### config.mk
export PLATFORM = ihp-sg13g2
export DESIGN_NAME = rv_multicycle_ctrl
export DESIGN_NICKNAME = d
export VERILOG_FILES = /design/src/rtl/rv_multicycle_ctrl.sv
export SDC_FILE = /design/constraint.sdc
export NUM_CORES = 1
export LEC_CHECK = 0
export BUFFER_PORTS_ARGS = -buffer_cell sg13g2_buf_2
export CORE_MARGIN = 25
export CORE_UTILIZATION = 50
export DETAILED_ROUTE_END_ITERATION = 16
export PLACE_DENSITY = 0.76
export SKIP_LAST_GASP = 1
export SYNTH_ARGS = -nofsm -noshare
export SYNTH_HDL_FRONTEND = slang
export SYNTH_SLANG_ARGS = --single-unit
### constraint.sdc
create_clock -name clk -period 1.9 [get_ports clk]
set_clock_uncertainty 0.15 [all_clocks]
set_input_delay 0.38 -clock clk [delete_from_list [all_inputs] [get_ports clk]]
set_output_delay 0.38 -clock clk [all_outputs]
set_load 0.005 [all_outputs]
### src/rtl/rv_multicycle_ctrl.sv
// rv_multicycle_ctrl
// Main controller for the multi-cycle RV32I datapath. The datapath has one shared
// memory, an instruction register with oldPC, and an ALU-out register. This Moore FSM
// sequences fetch, decode, execute, memory and writeback. Memory accesses wait on a
// ready handshake and are guarded by a watchdog. Illegal opcodes, illegal branch
// funct3 values and memory timeouts halt the controller in TRAP until reset. Each
// completed instruction increments the retired counter.
//
// Ports
//   clk, rst            clock, asynchronous active-high reset
//   op_i, funct3_i      IR[6:0], IR[14:12]
//   zero_i, neg_i       ALU flags (neg is the less-than result for the branch compare)
//   mem_ready_i         memory completes the current request this cycle
//   mem_req_o/mem_we_o  memory request and its write qualifier
//   adr_src_o           address select: 0=PC, 1=ALU-out register
//   ir_write_o          load IR and oldPC
//   pc_write_o          load PC from the result mux
//   reg_write_o         register-file write enable
//   result_src_o        00=ALU-out reg, 01=mem data, 10=ALU direct, 11=imm
//   alu_src_a_o         00=PC, 01=oldPC, 10=rs1
//   alu_src_b_o         00=rs2, 01=imm, 10=const 4
//   alu_op_o            00=add, 01=sub/compare, 10=funct-decoded
//   imm_src_o           000=I, 001=S, 010=B, 011=U, 100=J
//   trap_o, trap_cause_o  halted flag and latched cause (01 opcode, 10 branch, 11 timeout)
//   retired_o           retired-instruction count, wraps
//
// state     | meaning
// FETCH     | read instruction at PC, PC <= PC+4 when memory is ready
// DECODE    | dispatch on opcode, branch target oldPC+immB into ALU-out
// EX_R      | rs1 op rs2
// EX_I      | rs1 op immI
// EX_ADDR   | effective address rs1+imm (I for load, S for store)
// EX_BR     | compare rs1/rs2, PC <= ALU-out when taken
// EX_JAL    | link value oldPC+4 into ALU-out
// EX_JALR   | link value oldPC+4 into ALU-out
// EX_LUI    | rd <= immU
// EX_AUIPC  | oldPC+immU
// JUMP      | rd <= link, ALU computes target
// JUMP_PC   | PC <= target
// MEM_RD    | load data read
// MEM_WR    | store data write
// WB_ALU    | rd <= ALU-out
// WB_MEM    | rd <= memory data
// TRAP      | halted until reset

module rv_multicycle_ctrl #(
    parameter int MEM_TIMEOUT = 15,
    parameter int CNT_W       = 32,
    parameter int TO_W        = 4
) (
    input  logic             clk,
    input  logic             rst,
    input  logic [6:0]       op_i,
    input  logic [2:0]       funct3_i,
    input  logic             zero_i,
    input  logic             neg_i,
    input  logic             mem_ready_i,
    output logic             mem_req_o,
    output logic             mem_we_o,
    output logic             adr_src_o,
    output logic             ir_write_o,
    output logic             pc_write_o,
    output logic             reg_write_o,
    output logic [1:0]       result_src_o,
    output logic [1:0]       alu_src_a_o,
    output logic [1:0]       alu_src_b_o,
    output logic [1:0]       alu_op_o,
    output logic [2:0]       imm_src_o,
    output logic             trap_o,
    output logic [1:0]       trap_cause_o,
    output logic [CNT_W-1:0] retired_o
);

    localparam logic [6:0] OP_R     = 7'b0110011;
    localparam logic [6:0] OP_I     = 7'b0010011;
    localparam logic [6:0] OP_LOAD  = 7'b0000011;
    localparam logic [6:0] OP_STORE = 7'b0100011;
    localparam logic [6:0] OP_BR    = 7'b1100011;
    localparam logic [6:0] OP_JAL   = 7'b1101111;
    localparam logic [6:0] OP_JALR  = 7'b1100111;
    localparam logic [6:0] OP_LUI   = 7'b0110111;
    localparam logic [6:0] OP_AUIPC = 7'b0010111;

    localparam logic [1:0] CAUSE_OP = 2'b01;
    localparam logic [1:0] CAUSE_BR = 2'b10;
    localparam logic [1:0] CAUSE_TO = 2'b11;

    localparam logic [TO_W:0] TO_LIM = (TO_W+1)'(MEM_TIMEOUT);

    typedef enum logic [4:0] {
        S_FETCH,
        S_DECODE,
        S_EX_R,
        S_EX_I,
        S_EX_ADDR,
        S_EX_BR,
        S_EX_JAL,
        S_EX_JALR,
        S_EX_LUI,
        S_EX_AUIPC,
        S_JUMP,
        S_JUMP_PC,
        S_MEM_RD,
        S_MEM_WR,
        S_WB_ALU,
        S_WB_MEM,
        S_TRAP
    } state_t;

    state_t           state_q, state_d;
    logic [TO_W-1:0]  wait_q, wait_d;
    logic [TO_W:0]    wait_inc;
    logic [1:0]       trap_cause_q, trap_cause_d;
    logic [CNT_W-1:0] retired_q, retired_d;
    logic             retire;
    logic             is_jal;
    logic             br_cond;
    logic             br_taken;
    logic             br_illegal;
    logic             timeout;

    // Branch decode: funct3[2] picks the less-than flag over zero, funct3[0] inverts
    // the sense. funct3[2:1]=01 has no branch encoding.
    assign br_cond    = funct3_i[2] ? neg_i : zero_i;
    assign br_taken   = br_cond ^ funct3_i[0];
    assign br_illegal = (funct3_i[2:1] == 2'b01);

    // The IR is stable for the whole instruction, so JUMP/JUMP_PC can re-read the opcode
    // instead of keeping a separate JAL/JALR flag.
    assign is_jal = (op_i == OP_JAL);

    assign wait_inc = {1'b0, wait_q} + (TO_W+1)'(1);

    always_comb begin
        state_d      = state_q;
        trap_cause_d = trap_cause_q;
        retire       = 1'b0;
        timeout      = 1'b0;
        mem_req_o    = 1'b0;
        mem_we_o     = 1'b0;
        adr_src_o    = 1'b0;
        ir_write_o   = 1'b0;
        pc_write_o   = 1'b0;
        reg_write_o  = 1'b0;
        result_src_o = 2'b00;
        alu_src_a_o  = 2'b00;
        alu_src_b_o  = 2'b00;
        alu_op_o     = 2'b00;
        imm_src_o    = 3'b000;
        trap_o       = 1'b0;

        case (state_q)
            S_FETCH: begin
                mem_req_o    = 1'b1;
                result_src_o = 2'b10;
                alu_src_b_o  = 2'b10;
                ir_write_o   = mem_ready_i;
                pc_write_o   = mem_ready_i;
                if (mem_ready_i) state_d = S_DECODE;
            end
            S_DECODE: begin
                alu_src_a_o = 2'b01;
                alu_src_b_o = 2'b01;
                imm_src_o   = 3'b010;
                case (op_i)
                    OP_R:               state_d = S_EX_R;
                    OP_I:               state_d = S_EX_I;
                    OP_LOAD, OP_STORE:  state_d = S_EX_ADDR;
                    OP_BR:              state_d = S_EX_BR;
                    OP_JAL:             state_d = S_EX_JAL;
                    OP_JALR:            state_d = S_EX_JALR;
                    OP_LUI:             state_d = S_EX_LUI;
                    OP_AUIPC:           state_d = S_EX_AUIPC;
                    default: begin
                        state_d      = S_TRAP;
                        trap_cause_d = CAUSE_OP;
                    end
                endcase
            end
            S_EX_R: begin
                alu_src_a_o = 2'b10;
                alu_op_o    = 2'b10;
                state_d     = S_WB_ALU;
            end
            S_EX_I: begin
                alu_src_a_o = 2'b10;
                alu_src_b_o = 2'b01;
                alu_op_o    = 2'b10;
                state_d     = S_WB_ALU;
            end
            S_EX_ADDR: begin
                alu_src_a_o = 2'b10;
                alu_src_b_o = 2'b01;
                if (op_i == OP_STORE) begin
                    imm_src_o = 3'b001;
                    state_d   = S_MEM_WR;
                end else begin
                    state_d   = S_MEM_RD;
                end
            end
            S_EX_BR: begin
                alu_src_a_o = 2'b10;
                alu_op_o    = 2'b01;
                if (br_illegal) begin
                    state_d      = S_TRAP;
                    trap_cause_d = CAUSE_BR;
                end else begin
                    pc_write_o = br_taken;
                    retire     = 1'b1;
                    state_d    = S_FETCH;
                end
            end
            S_EX_JAL, S_EX_JALR: begin
                alu_src_a_o = 2'b01;
                alu_src_b_o = 2'b10;
                state_d     = S_JUMP;
            end
            S_JUMP, S_JUMP_PC: begin
                alu_src_a_o = is_jal ? 2'b01 : 2'b10;
                alu_src_b_o = 2'b01;
                imm_src_o   = is_jal ? 3'b100 : 3'b000;
                if (state_q == S_JUMP) begin
                    reg_write_o = 1'b1;
                    state_d     = S_JUMP_PC;
                end else begin
                    pc_write_o   = 1'b1;
                    result_src_o = 2'b10;
                    retire       = 1'b1;
                    state_d      = S_FETCH;
                end
            end
            S_EX_LUI: begin
                reg_write_o  = 1'b1;
                result_src_o = 2'b11;
                imm_src_o    = 3'b011;
                retire       = 1'b1;
                state_d      = S_FETCH;
            end
            S_EX_AUIPC: begin
                alu_src_a_o = 2'b01;
                alu_src_b_o = 2'b01;
                imm_src_o   = 3'b011;
                state_d     = S_WB_ALU;
            end
            S_MEM_RD: begin
                mem_req_o = 1'b1;
                adr_src_o = 1'b1;
                if (mem_ready_i) state_d = S_WB_MEM;
            end
            S_MEM_WR: begin
                mem_req_o = 1'b1;
                mem_we_o  = 1'b1;
                adr_src_o = 1'b1;
                if (mem_ready_i) begin
                    retire  = 1'b1;
                    state_d = S_FETCH;
                end
            end
            S_WB_ALU: begin
                reg_write_o = 1'b1;
                retire      = 1'b1;
                state_d     = S_FETCH;
            end
            S_WB_MEM: begin
                reg_write_o  = 1'b1;
                result_src_o = 2'b01;
                retire       = 1'b1;
                state_d      = S_FETCH;
            end
            S_TRAP: begin
                trap_o = 1'b1;
            end
            default: begin
                state_d = S_FETCH;
            end
        endcase

        // Watchdog: a late mem_ready on the limit cycle still completes normally,
        // since the check only fires while mem_ready is low.
        if ((MEM_TIMEOUT != 0) && mem_req_o && !mem_ready_i && (wait_inc == TO_LIM)) begin
            timeout = 1'b1;
        end
        if (timeout) begin
            state_d      = S_TRAP;
            trap_cause_d = CAUSE_TO;
        end

        // Counting only while the state is held means any entry into a request state
        // starts from zero.
        if (mem_req_o && !mem_ready_i && (state_d == state_q)) begin
            wait_d = wait_inc[TO_W-1:0];
        end else begin
            wait_d = '0;
        end

        retired_d = retire ? (retired_q + CNT_W'(1)) : retired_q;
    end

    always_ff @(posedge clk or posedge rst) begin
        if (rst) begin
            state_q      <= S_FETCH;
            wait_q       <= '0;
            trap_cause_q <= 2'b00;
            retired_q    <= '0;
        end else begin
            state_q      <= state_d;
            wait_q       <= wait_d;
            trap_cause_q <= trap_cause_d;
            retired_q    <= retired_d;
        end
    end

    assign trap_cause_o = trap_cause_q;
    assign retired_o    = retired_q;

endmodule
==> Implementation_results.wiki, run 1 <==
{| class="wikitable"
! Metric !! Value
|-
| Result of the run || finished clean
|-
| Most frequent CP cell || buf_2
|-
| Total of fill cells in the finished design || 506
|-
| Area of combinational cells with multiple inputs || about 2400 um^2
|-
| Final setup fails || 0
|-
| Number of detailed-routing iterations run before antenna repair || 4
|-
| Maximum number of pins on one net before global-route repair || 9
|-
| Number of antenna violations at the first check in global routing || 0
|-
| Number of tapcells || 0
|-
| Insertion delay to the later sink of the worst-skew pair || 0.23 ns
|-
| Hold crit path type || reg -> reg
|-
| Ys flop type || dfrbpq_1
|-
| Number of buffers created by CTS || 9
|-
| Number of rows created at floorplan || 25
|-
| Buffers from clock root to sink, at most || 2
|-
| Area Growth Syn to Fin || 16.5%
|-
| Num Clock Sinks || 43
|-
| CTS tree || done
|-
| Boundary pin count || between 60 and 70
|-
| Leak pwr || roughly 250 nW
|-
| Nature of the critical path startpoint || flop
|-
| Most common cell after layout, fill and taps aside || buf_2
|-
| Clock slew at the register clock pins of the worst setup and hold paths || approximately 0.040 ns
|-
| Highest-delay cell along the critical path || dfrbpq_1
|-
| Final Hold Fails || 0
|-
| Register Area || ~2100 um^2
|-
| Buffer type at the clock tree root || buf_4
|-
| Number of storage elements in the synthesis netlist || 43
|-
| Die span in x || roughly 150 um
|-
| Portion of the clock cycle consumed by the worst path in the final layout || 0.945
|-
| Slew Limit Fails || 0
|-
| Crit path kind || reg -> out
|-
| Post-layout nets || ~400
|-
| Max-fanout violation count || 0
|-
| Antenna Nets Post-Route || 0
|-
| Global-route usage over all layers || 0.0625
|-
| Commonest non-fill, non-tap cells in the layout || buf_2, dfrbpq_1, nand2_1
|-
| # port buffers || 66
|-
| Post-synthesis average cell area || approximately 16 um^2
|-
| H-tree lvl count || 3
|-
| Remaining routing DRC violations || 0
|-
| Total vias in the final route || ~2,300
|-
| Routed vias/inst || 5.94
|-
| Worst-path maximum fanout || 8
|-
| Count of antenna diodes in the layout || 0
|-
| Critical-path cell list || buf_2 > and2_1 > nand3_1 > a221oi_1 > buf_2
|-
| Vias in the first global route || roughly 2,400
|-
| Highest attainable clock frequency || 557 MHz
|-
| GRT overflow || 0
|-
| Reported max-cap violation count || 0
|-
| Worst hold path depth || 1
|-
| Data arrival time of the worst path || roughly 1.3 ns
|-
| Peak per-stage delay on the critical path || between 0.2 and 0.3 ns
|-
| Worst IR drop on VDD || 9.71 mV
|-
| Core region area || ~9000 um^2
|-
| Total design power || about 3.0 mW
|-
| Iteration-0 DRC Markers || roughly 180
|-
| Post-DP HPWL || 8010 um
|-
| Final WL || between 9000 and 10,000 um
|-
| Post-Synthesis Net Count || roughly 310
|-
| Average detailed-routed wire length per instance || ~25 um
|-
| Slew @ Worst Pin || slightly below 0.4 ns
|-
| Share of final-layout standard cells stronger than drive strength 1 || 0.257
|-
| Post-CTS Repair Setup Buffers || 0
|-
| Total Neg Setup Slack || 0 ns
|-
| Global-route wire length before repair || 15,500 um
|-
| Clock period minus worst slack || 1.80 ns
|-
| Post-synthesis instance area || between 4000 and 5000 um^2
|-
| Pwr dens || approximately 530 nW/um^2
|-
| Setup repair after global routing missed its margin || true
|-
| Library cells used by synthesis || 33
|-
| Initial Util || 0.524
|-
| Headroom to the max-slew limit || 0.845
|-
| Portion of the post-synthesis area used by sequential elements || 0.435
|-
| Required time worst endpoint || 1.37 ns
|-
| Design area || ~5700 um^2
|-
| Yosys synthesis warning count || 1
|-
| Final estimated routing congestion in global placement || between 0.5 and 0.6
|-
| Type of element capturing the critical path || primary output
|-
| Synthesized netlist cell count || about 300
|-
| Height of the die || approximately 150 um
|-
| Placed Instance Area || 5490 um^2
|-
| Total die area || between 20,000 and 25,000 um^2
|-
| Number of cells on the worst reg-to-reg path || 7
|}
## where the power goes
part           total (mW)  switching (mW)  internal [mW]
clock network       0.386           0.204          0.182
registers            1.50           0.108           1.40
logic                1.12           0.636          0.487
## layer usage
layer	global-route usage	wire length, um
Metal5	0	0
Metal3	0.0923	4040
Metal2	0.166	5610
Metal4	0	192
## flip-flops by register name, indices dropped and copies added, names as in the netlist
| name | count |
|---|---|
| trap_cause_o | 2 |
| state_q | 5 |
| wait_q | 4 |
| retired_o | 32 |
## cell families after synthesis
group / count (synthesis) / synth area share
muxes: 1 / 0.00374
buffers and inverters: 36 / 0.0651
DFF: 43 / 0.435
AOI/OAI and AO/OA: 34 / 0.0714
xor gates and xnor gates: 38 / 0.114
and+or+nand+nor: 146 / 0.311
## stage by stage
stage | util | std cells | hold WS [ns] | setup slack (ns)
2_1_floorplan | - | 298 | 0.114 | 0.412
4_1_cts | 0.610 | 393 | 0.146 | 0.0626
6_report | 0.611 | 393 | 0.141 | 0.104
5_1_grt | 0.611 | 393 | 0.163 | -0.0120
3_5_place_dp | 0.593 | 379 | 0.131 | 0.155
3_3_place_gp | 0.593 | 379 | 0.119 | 0.200
## repair_timing
action                                  CTS  global route
resized for setup                         0             2
hold buffers                              0             0
endpoints found under the setup margin    0             3
## worst paths after layout
kind,from,end,slack [ns]
worst min register to register,retired_o[31],retired_o[31],0.14
worst min-delay path,retired_o[31],retired_o[31],0.14
max in group asynchronous,rst,retired_o[9],0.83
min in group asynchronous,rst,trap_cause_o[1],0.33
worst max-delay path,state_q[1],alu_src_a_o[0],0.10
worst max register to register,state_q[2],retired_o[20],0.20
## cell usage after synthesis (2+ instances only)
cell	n	share of area
buf_4	3	0.0090
xnor2_1	15	0.045
nand2b_1	5	0.0094
and3_1	2	0.0052
nor4_1	5	0.011
a22oi_1	6	0.013
buf_1	7	0.010
nand3b_1	3	0.0079
nor2b_1	10	0.019
a221oi_1	4	0.012
buf_8	2	0.0097
nand2_1	32	0.048
nor3_1	23	0.043
a21oi_1	12	0.022
nand3_1	10	0.019
dfrbpq_1	43	0.43
inv_1	22	0.025
nor2_1	19	0.028
o21ai_1	11	0.021
nand4_1	9	0.020
nor4_2	16	0.072
and2_1	3	0.0056
or3_1	4	0.010
xor2_1	23	0.069
## worst max-delay path: cells and delay by family, from the launching register on
family | cells | cell delay (ns)
AO/OA/AOI/OAI | 1 | 0.17
buffers and inverters | 2 | 0.28
flip-flops | 1 | 0.26
AND/OR/NAND/NOR | 2 | 0.32
## layout make-up
cell class / count / share of cell area
clock buffers: 9 / 0.0231
flip-flops and latches: 43 / 0.373
multi-input cells: 219 / 0.429
repair buffers: 95 / 0.149
clock inverters: 5 / 0.00482
inverters: 22 / 0.0212
No activity file was read; power rests on OpenSTA's default activity.
==> inputs of run 2 (changes only) <==
--- a/config.mk
+++ b/config.mk
@@ -10,6 +10,7 @@
 export CORE_UTILIZATION = 50
 export DETAILED_ROUTE_END_ITERATION = 16
 export PLACE_DENSITY = 0.76
+export REMOVE_ABC_BUFFERS = 1
 export SKIP_LAST_GASP = 1
 export SYNTH_ARGS = -nofsm -noshare
 export SYNTH_HDL_FRONTEND = slang
==> Implementation_results.wiki, run 2 (synthesis gave the netlist of run 1 again) <==
{| class="wikitable"
! Metric !! Value
|-
| Buffer type at the clock tree root || buf_4
|-
| Total Neg Setup Slack || 0 ns
|-
| Headroom to the max-slew limit || 0.848
|-
| Post-layout nets || ~400
|-
| Die span in x || 148 um
|-
| Maximum number of pins on one net before global-route repair || 9
|-
| Design area || between 5000 and 6000 um^2
|-
| Total die area || around 22,000 um^2
|-
| Setup repair after global routing missed its margin || false
|-
| R2R Setup Slk || about 0.21 ns
|-
| GRT overflow || 0
|-
| Reported max-cap violation count || 0
|-
| Final setup fails || 0
|-
| Average detailed-routed wire length per instance || 25.5 um
|-
| Height of the die || around 150 um
|-
| Count of buffering cells on the critical path with inverters included || 2
|-
| Iteration-0 DRC Markers || between 150 and 200
|-
| Vias in the first global route || 2,427
|-
| Number of antenna violations at the first check in global routing || 0
|-
| Worst-path maximum fanout || 7
|-
| Most frequent CP cell || buf_2
|-
| Number of tapcells || 0
|-
| Post-DP HPWL || ~8000 um
|-
| Commonest non-fill, non-tap cells in the layout || buf_2, dfrbpq_1, nand2_1
|-
| Core region area || ~9000 um^2
|-
| Placed Instance Area || 5470 um^2
|-
| CTS tree || done
|-
| Most common cell after layout, fill and taps aside || buf_2
|-
| Final WL || between 9000 and 10,000 um
|-
| Final Hold Fails || 0
|-
| Share of final-layout standard cells stronger than drive strength 1 || 0.261
|-
| Clock slew at the register clock pins of the worst setup and hold paths || roughly 0.040 ns
|-
| Portion of the clock cycle consumed by the worst path in the final layout || 0.946
|-
| Result of the run || finished clean
|-
| Final estimated routing congestion in global placement || slightly above 0.5
|-
| Max reg flops || 32
|-
| Peak per-stage delay on the critical path || 0.21 ns
|-
| Type of element capturing the critical path || primary output
|-
| Final design utilization || 0.609
|-
| Highest attainable clock frequency || ~560 MHz
|-
| # port buffers || 66
|-
| Slew @ Worst Pin || around 0.38 ns
|-
| Pwr dens || around 530 nW/um^2
|-
| Number of buffers created by CTS || 9
|-
| Critical register-to-register path startpoint || state_q[0]
|-
| Clock period minus worst slack || roughly 1.8 ns
|-
| Worst IR drop on VDD || 3.80 mV
|-
| Global-route wire length before repair || roughly 16,000 um
|-
| H-tree lvl count || 3
|-
| Remaining routing DRC violations || 0
|-
| Worst Hold Slack || 0.134 ns
|-
| Buffers from clock root to sink, at most || 2
|-
| WP depth || 6
|-
| Initial Util || 0.524
|-
| Data arrival time of the worst path || roughly 1.3 ns
|-
| Critical path startpoint || op_i[4]
|-
| Total design power || around 3.0 mW
|-
| Area Growth Syn to Fin || 16.3%
|-
| Crit path kind || in -> out
|-
| Routed vias/inst || 5.90
|-
| Count of antenna diodes in the layout || 0
|-
| Antenna Nets Post-Route || 0
|-
| Insertion delay to the later sink of the worst-skew pair || ~0.23 ns
|-
| Delay-heaviest family, CP || simple AND/OR/NAND/NOR gates
|-
| Critical-path cell list || buf_2 > nand2b_1 > nor2_1 > nand3_1 > a221oi_1 > buf_2
|-
| Global-route usage over all layers || 0.0626
|-
| Boundary pin count || 67
|-
| Leak pwr || around 260 nW
|-
| Slew Limit Fails || 0
|-
| Num Clock Sinks || 43
|-
| Number of detailed-routing iterations run before antenna repair || 4
|-
| Highest-delay cell along the critical path || nor2_1
|-
| Required time worst endpoint || ~1.4 ns
|-
| Worst hold path depth || 1
|-
| Total vias in the final route || roughly 2,300
|-
| Max-fanout violation count || 0
|-
| Nature of the critical path startpoint || input port
|-
| Hold crit path type || reg -> reg
|-
| End of the worst register-to-register path || retired_o[27]
|-
| Number of rows created at floorplan || 25
|-
| Capture point of the critical path || alu_src_a_o[0]
|-
| Number of cells on the worst reg-to-reg path || 6
|}
run 2: cell type report:
type	instances	area (um^2)
fillers	483	3620
multi-input cells	219	2430
flip-flops and latches	43	2110
repair buffers	93	820
clock buffers	9	131
inverters	22	120
clock inverters	5	27.2
run 2: worst min-delay path by stage:
stage / from / to / slack [ns]
floorplan: retired_o[31] / retired_o[31] / 0.11
global placement: retired_o[31] / retired_o[31] / 0.12
detailed placement: retired_o[31] / retired_o[31] / 0.13
CTS: retired_o[31] / retired_o[31] / 0.14
global route: retired_o[31] / retired_o[31] / 0.16
finish: retired_o[31] / retired_o[31] / 0.13
run 2: repair_timing:
item,CTS,global route
setup endpoints to repair,0,2
setup buffers,0,0
hold buffers,0,0
gates resized for setup,0,2
run 2: per-layer routing:
metal   GRT usage  routed length [um]  part of all wire  vias up
Metal2      0.165                5650              0.57     1016
Metal4          0                 220             0.022        0
Metal3     0.0936                4090              0.41       45
Metal5          0                   0                 0        -
Metal1          -                   -                 -     1247
run 2: per-stage QoR:
step,setup slack (ns),instances
2_1_floorplan,-0.177,284
5_1_grt,0.00446,391
3_5_place_dp,0.131,377
3_3_place_gp,0.215,377
4_1_cts,0.0705,391
6_report,0.103,391
run 2: worst register-to-register path: cells and delay by family (launching register included):
family / cells / stage delay [ns]
AO/OA/AOI/OAI: 1 / 0.26
flip-flops: 1 / 0.27
AND/OR/NAND/NOR: 2 / 0.36
XOR/XNOR: 1 / 0.15
buffers and inverters: 2 / 0.37
run 2: where the power goes:
part | switching, mW | internal (mW)
registers | 0.126 | 1.40
clock network | 0.199 | 0.182
logic | 0.618 | 0.476
total | 0.943 | 2.05
==> inputs of run 3 (changes only) <==
--- a/config.mk
+++ b/config.mk
@@ -6,6 +6,7 @@
 export NUM_CORES = 1
 export LEC_CHECK = 0
 export BUFFER_PORTS_ARGS = -buffer_cell sg13g2_buf_2
+export CORE_ASPECT_RATIO = 0.7
 export CORE_MARGIN = 25
 export CORE_UTILIZATION = 50
 export DETAILED_ROUTE_END_ITERATION = 16
==> Implementation_results.wiki, run 3 (synthesis gave the netlist of run 1 again) <==
{| class="wikitable"
! Metric !! Value
|-
| CTS tree || done
|-
| Buffers from clock root to sink, at most || 2
|-
| Number of buffers created by CTS || 9
|-
| Crit path kind || in -> out
|-
| Height of the die || between 100 and 150 um
|-
| Final setup fails || 0
|-
| Die span in x || approximately 170 um
|-
| Initial Util || 0.521
|-
| Nature of the critical path startpoint || input port
|-
| Average detailed-routed wire length per instance || approximately 26 um
|-
| Data arrival time of the worst path || between 1 and 1.5 ns
|-
| Final estimated routing congestion in global placement || 0.520
|-
| H-tree lvl count || 3
|-
| Hold buffer count at cts || 0
|-
| Worst-path maximum fanout || 7
|-
| Total vias in the final route || approximately 2,400
|-
| Remaining routing DRC violations || 0
|-
| Core region area || slightly above 9000 um^2
|-
| Clock period minus worst slack || 1.80 ns
|-
| Final WL || between 10,000 and 15,000 um
|-
| Routed vias/inst || 6.02
|-
| Insertion delay to the later sink of the worst-skew pair || ~0.23 ns
|-
| Maximum number of pins on one net before global-route repair || 9
|-
| Slew Limit Fails || 0
|-
| Hold crit path type || reg -> reg
|-
| Pwr dens || roughly 530 nW/um^2
|-
| Number of rows created at floorplan || 21
|-
| Share of final-layout standard cells stronger than drive strength 1 || 0.262
|-
| Number of antenna violations at the first check in global routing || 0
|-
| Reported max-cap violation count || 0
|-
| Post-layout nets || between 400 and 500
|-
| Number of tapcells || 0
|-
| Setup repair after global routing missed its margin || false
|-
| Global-route usage over all layers || 0.0625
|-
| Number of detailed-routing iterations run before antenna repair || 4
|-
| Max reg flops || 32
|-
| Buffer type at the clock tree root || buf_4
|-
| GRT overflow || 0
|-
| Final Hold Fails || 0
|-
| Slew @ Worst Pin || 0.365 ns
|-
| Leak pwr || ~250 nW
|-
| Highest attainable clock frequency || 556 MHz
|-
| # port buffers || 66
|-
| Area Growth Syn to Fin || 16.3%
|-
| Required time worst endpoint || 1.37 ns
|-
| Post-DP HPWL || between 8000 and 9000 um
|-
| Most common cell after layout, fill and taps aside || buf_2
|-
| Type of element capturing the critical path || primary output
|-
| Antenna Nets Post-Route || 0
|-
| Worst IR drop on VDD || between 9 and 10 mV
|-
| Number of cells on the worst reg-to-reg path || 7
|-
| Max-fanout violation count || 0
|-
| Portion of the clock cycle consumed by the worst path in the final layout || 0.947
|-
| Result of the run || finished clean
|-
| Headroom to the max-slew limit || 0.855
|-
| Num Clock Sinks || 43
|-
| Boundary pin count || 67
|-
| Worst Hold Slack || 0.137 ns
|-
| Global-route wire length before repair || roughly 16,000 um
|-
| Worst hold path depth || 1
|-
| R2R Setup Slk || ~0.23 ns
|-
| Clock slew at the register clock pins of the worst setup and hold paths || 0.04 ns
|-
| Total die area || roughly 22,000 um^2
|-
| Iteration-0 DRC Markers || roughly 130
|-
| Vias in the first global route || between 2,000 and 3,000
|-
| Total design power || 2.99 mW
|-
| Count of antenna diodes in the layout || 0
|-
| Commonest non-fill, non-tap cells in the layout || buf_2, dfrbpq_1, nand2_1
|}
==> run 3: report_power, final <==
group / switching (mW) / internal, mW
Sequential: 0.120 / 1.40
Clock: 0.193 / 0.182
Combinational: 0.634 / 0.461
Total: 0.947 / 2.04
==> run 3: worst paths after layout <==
check                                  to          start
setup / recovery           alu_src_a_o[0]        op_i[4]
hold / removal              retired_o[31]  retired_o[31]
setup reg to reg             retired_o[2]     state_q[0]
hold reg to reg             retired_o[31]  retired_o[31]
max in group asynchronous    retired_o[2]            rst
min in group asynchronous       wait_q[0]            rst
==> run 3: area by class of cell <==
type,instances,area (um^2)
Clock inverter,5,27.2
Clock buffer,9,131
Multi-Input combinational cell,219,2430
Inverter,22,120
Sequential cell,43,2110
Fill cell,505,3660
Timing Repair Buffer,95,826
==> run 3: stage by stage <==
stage	utilization	cells	worst slack [ns]	TNS (ns)	instance area, um^2
final	0.607	393	0.101	0	5640
after global placement	0.589	379	0.209	0	5480
after detailed placement	0.589	379	0.136	0	5480
after global routing	0.607	393	0.0214	0	5640
after floorplan	-	284	-0.177	-4.26	4650
after CTS	0.606	393	0.0368	0	5640
==> run 3: worst max-delay path, stage by stage <==
cell	delay, ns
buf_2	0.09
nand2b_1	0.13
nor2_1	0.19
nand3_1	0.16
a221oi_1	0.19
buf_2	0.12
==> run 3: timing repair <==
item / CTS / global route
gates resized for setup: 0 / 2
endpoints found under the setup margin: 0 / 2
setup buffers: 0 / 0
endpoints found under the hold margin: 0 / 0
==> run 3: layer usage <==
layer / GRT usage / wire length (um) / vias up
Metal1: - / - / 1255
Metal2: 0.154 / 5280 / 1058
Metal3: 0.102 / 4590 / 51
Metal4: 0 / 152 / 2
Metal5: 0 / 7 / -
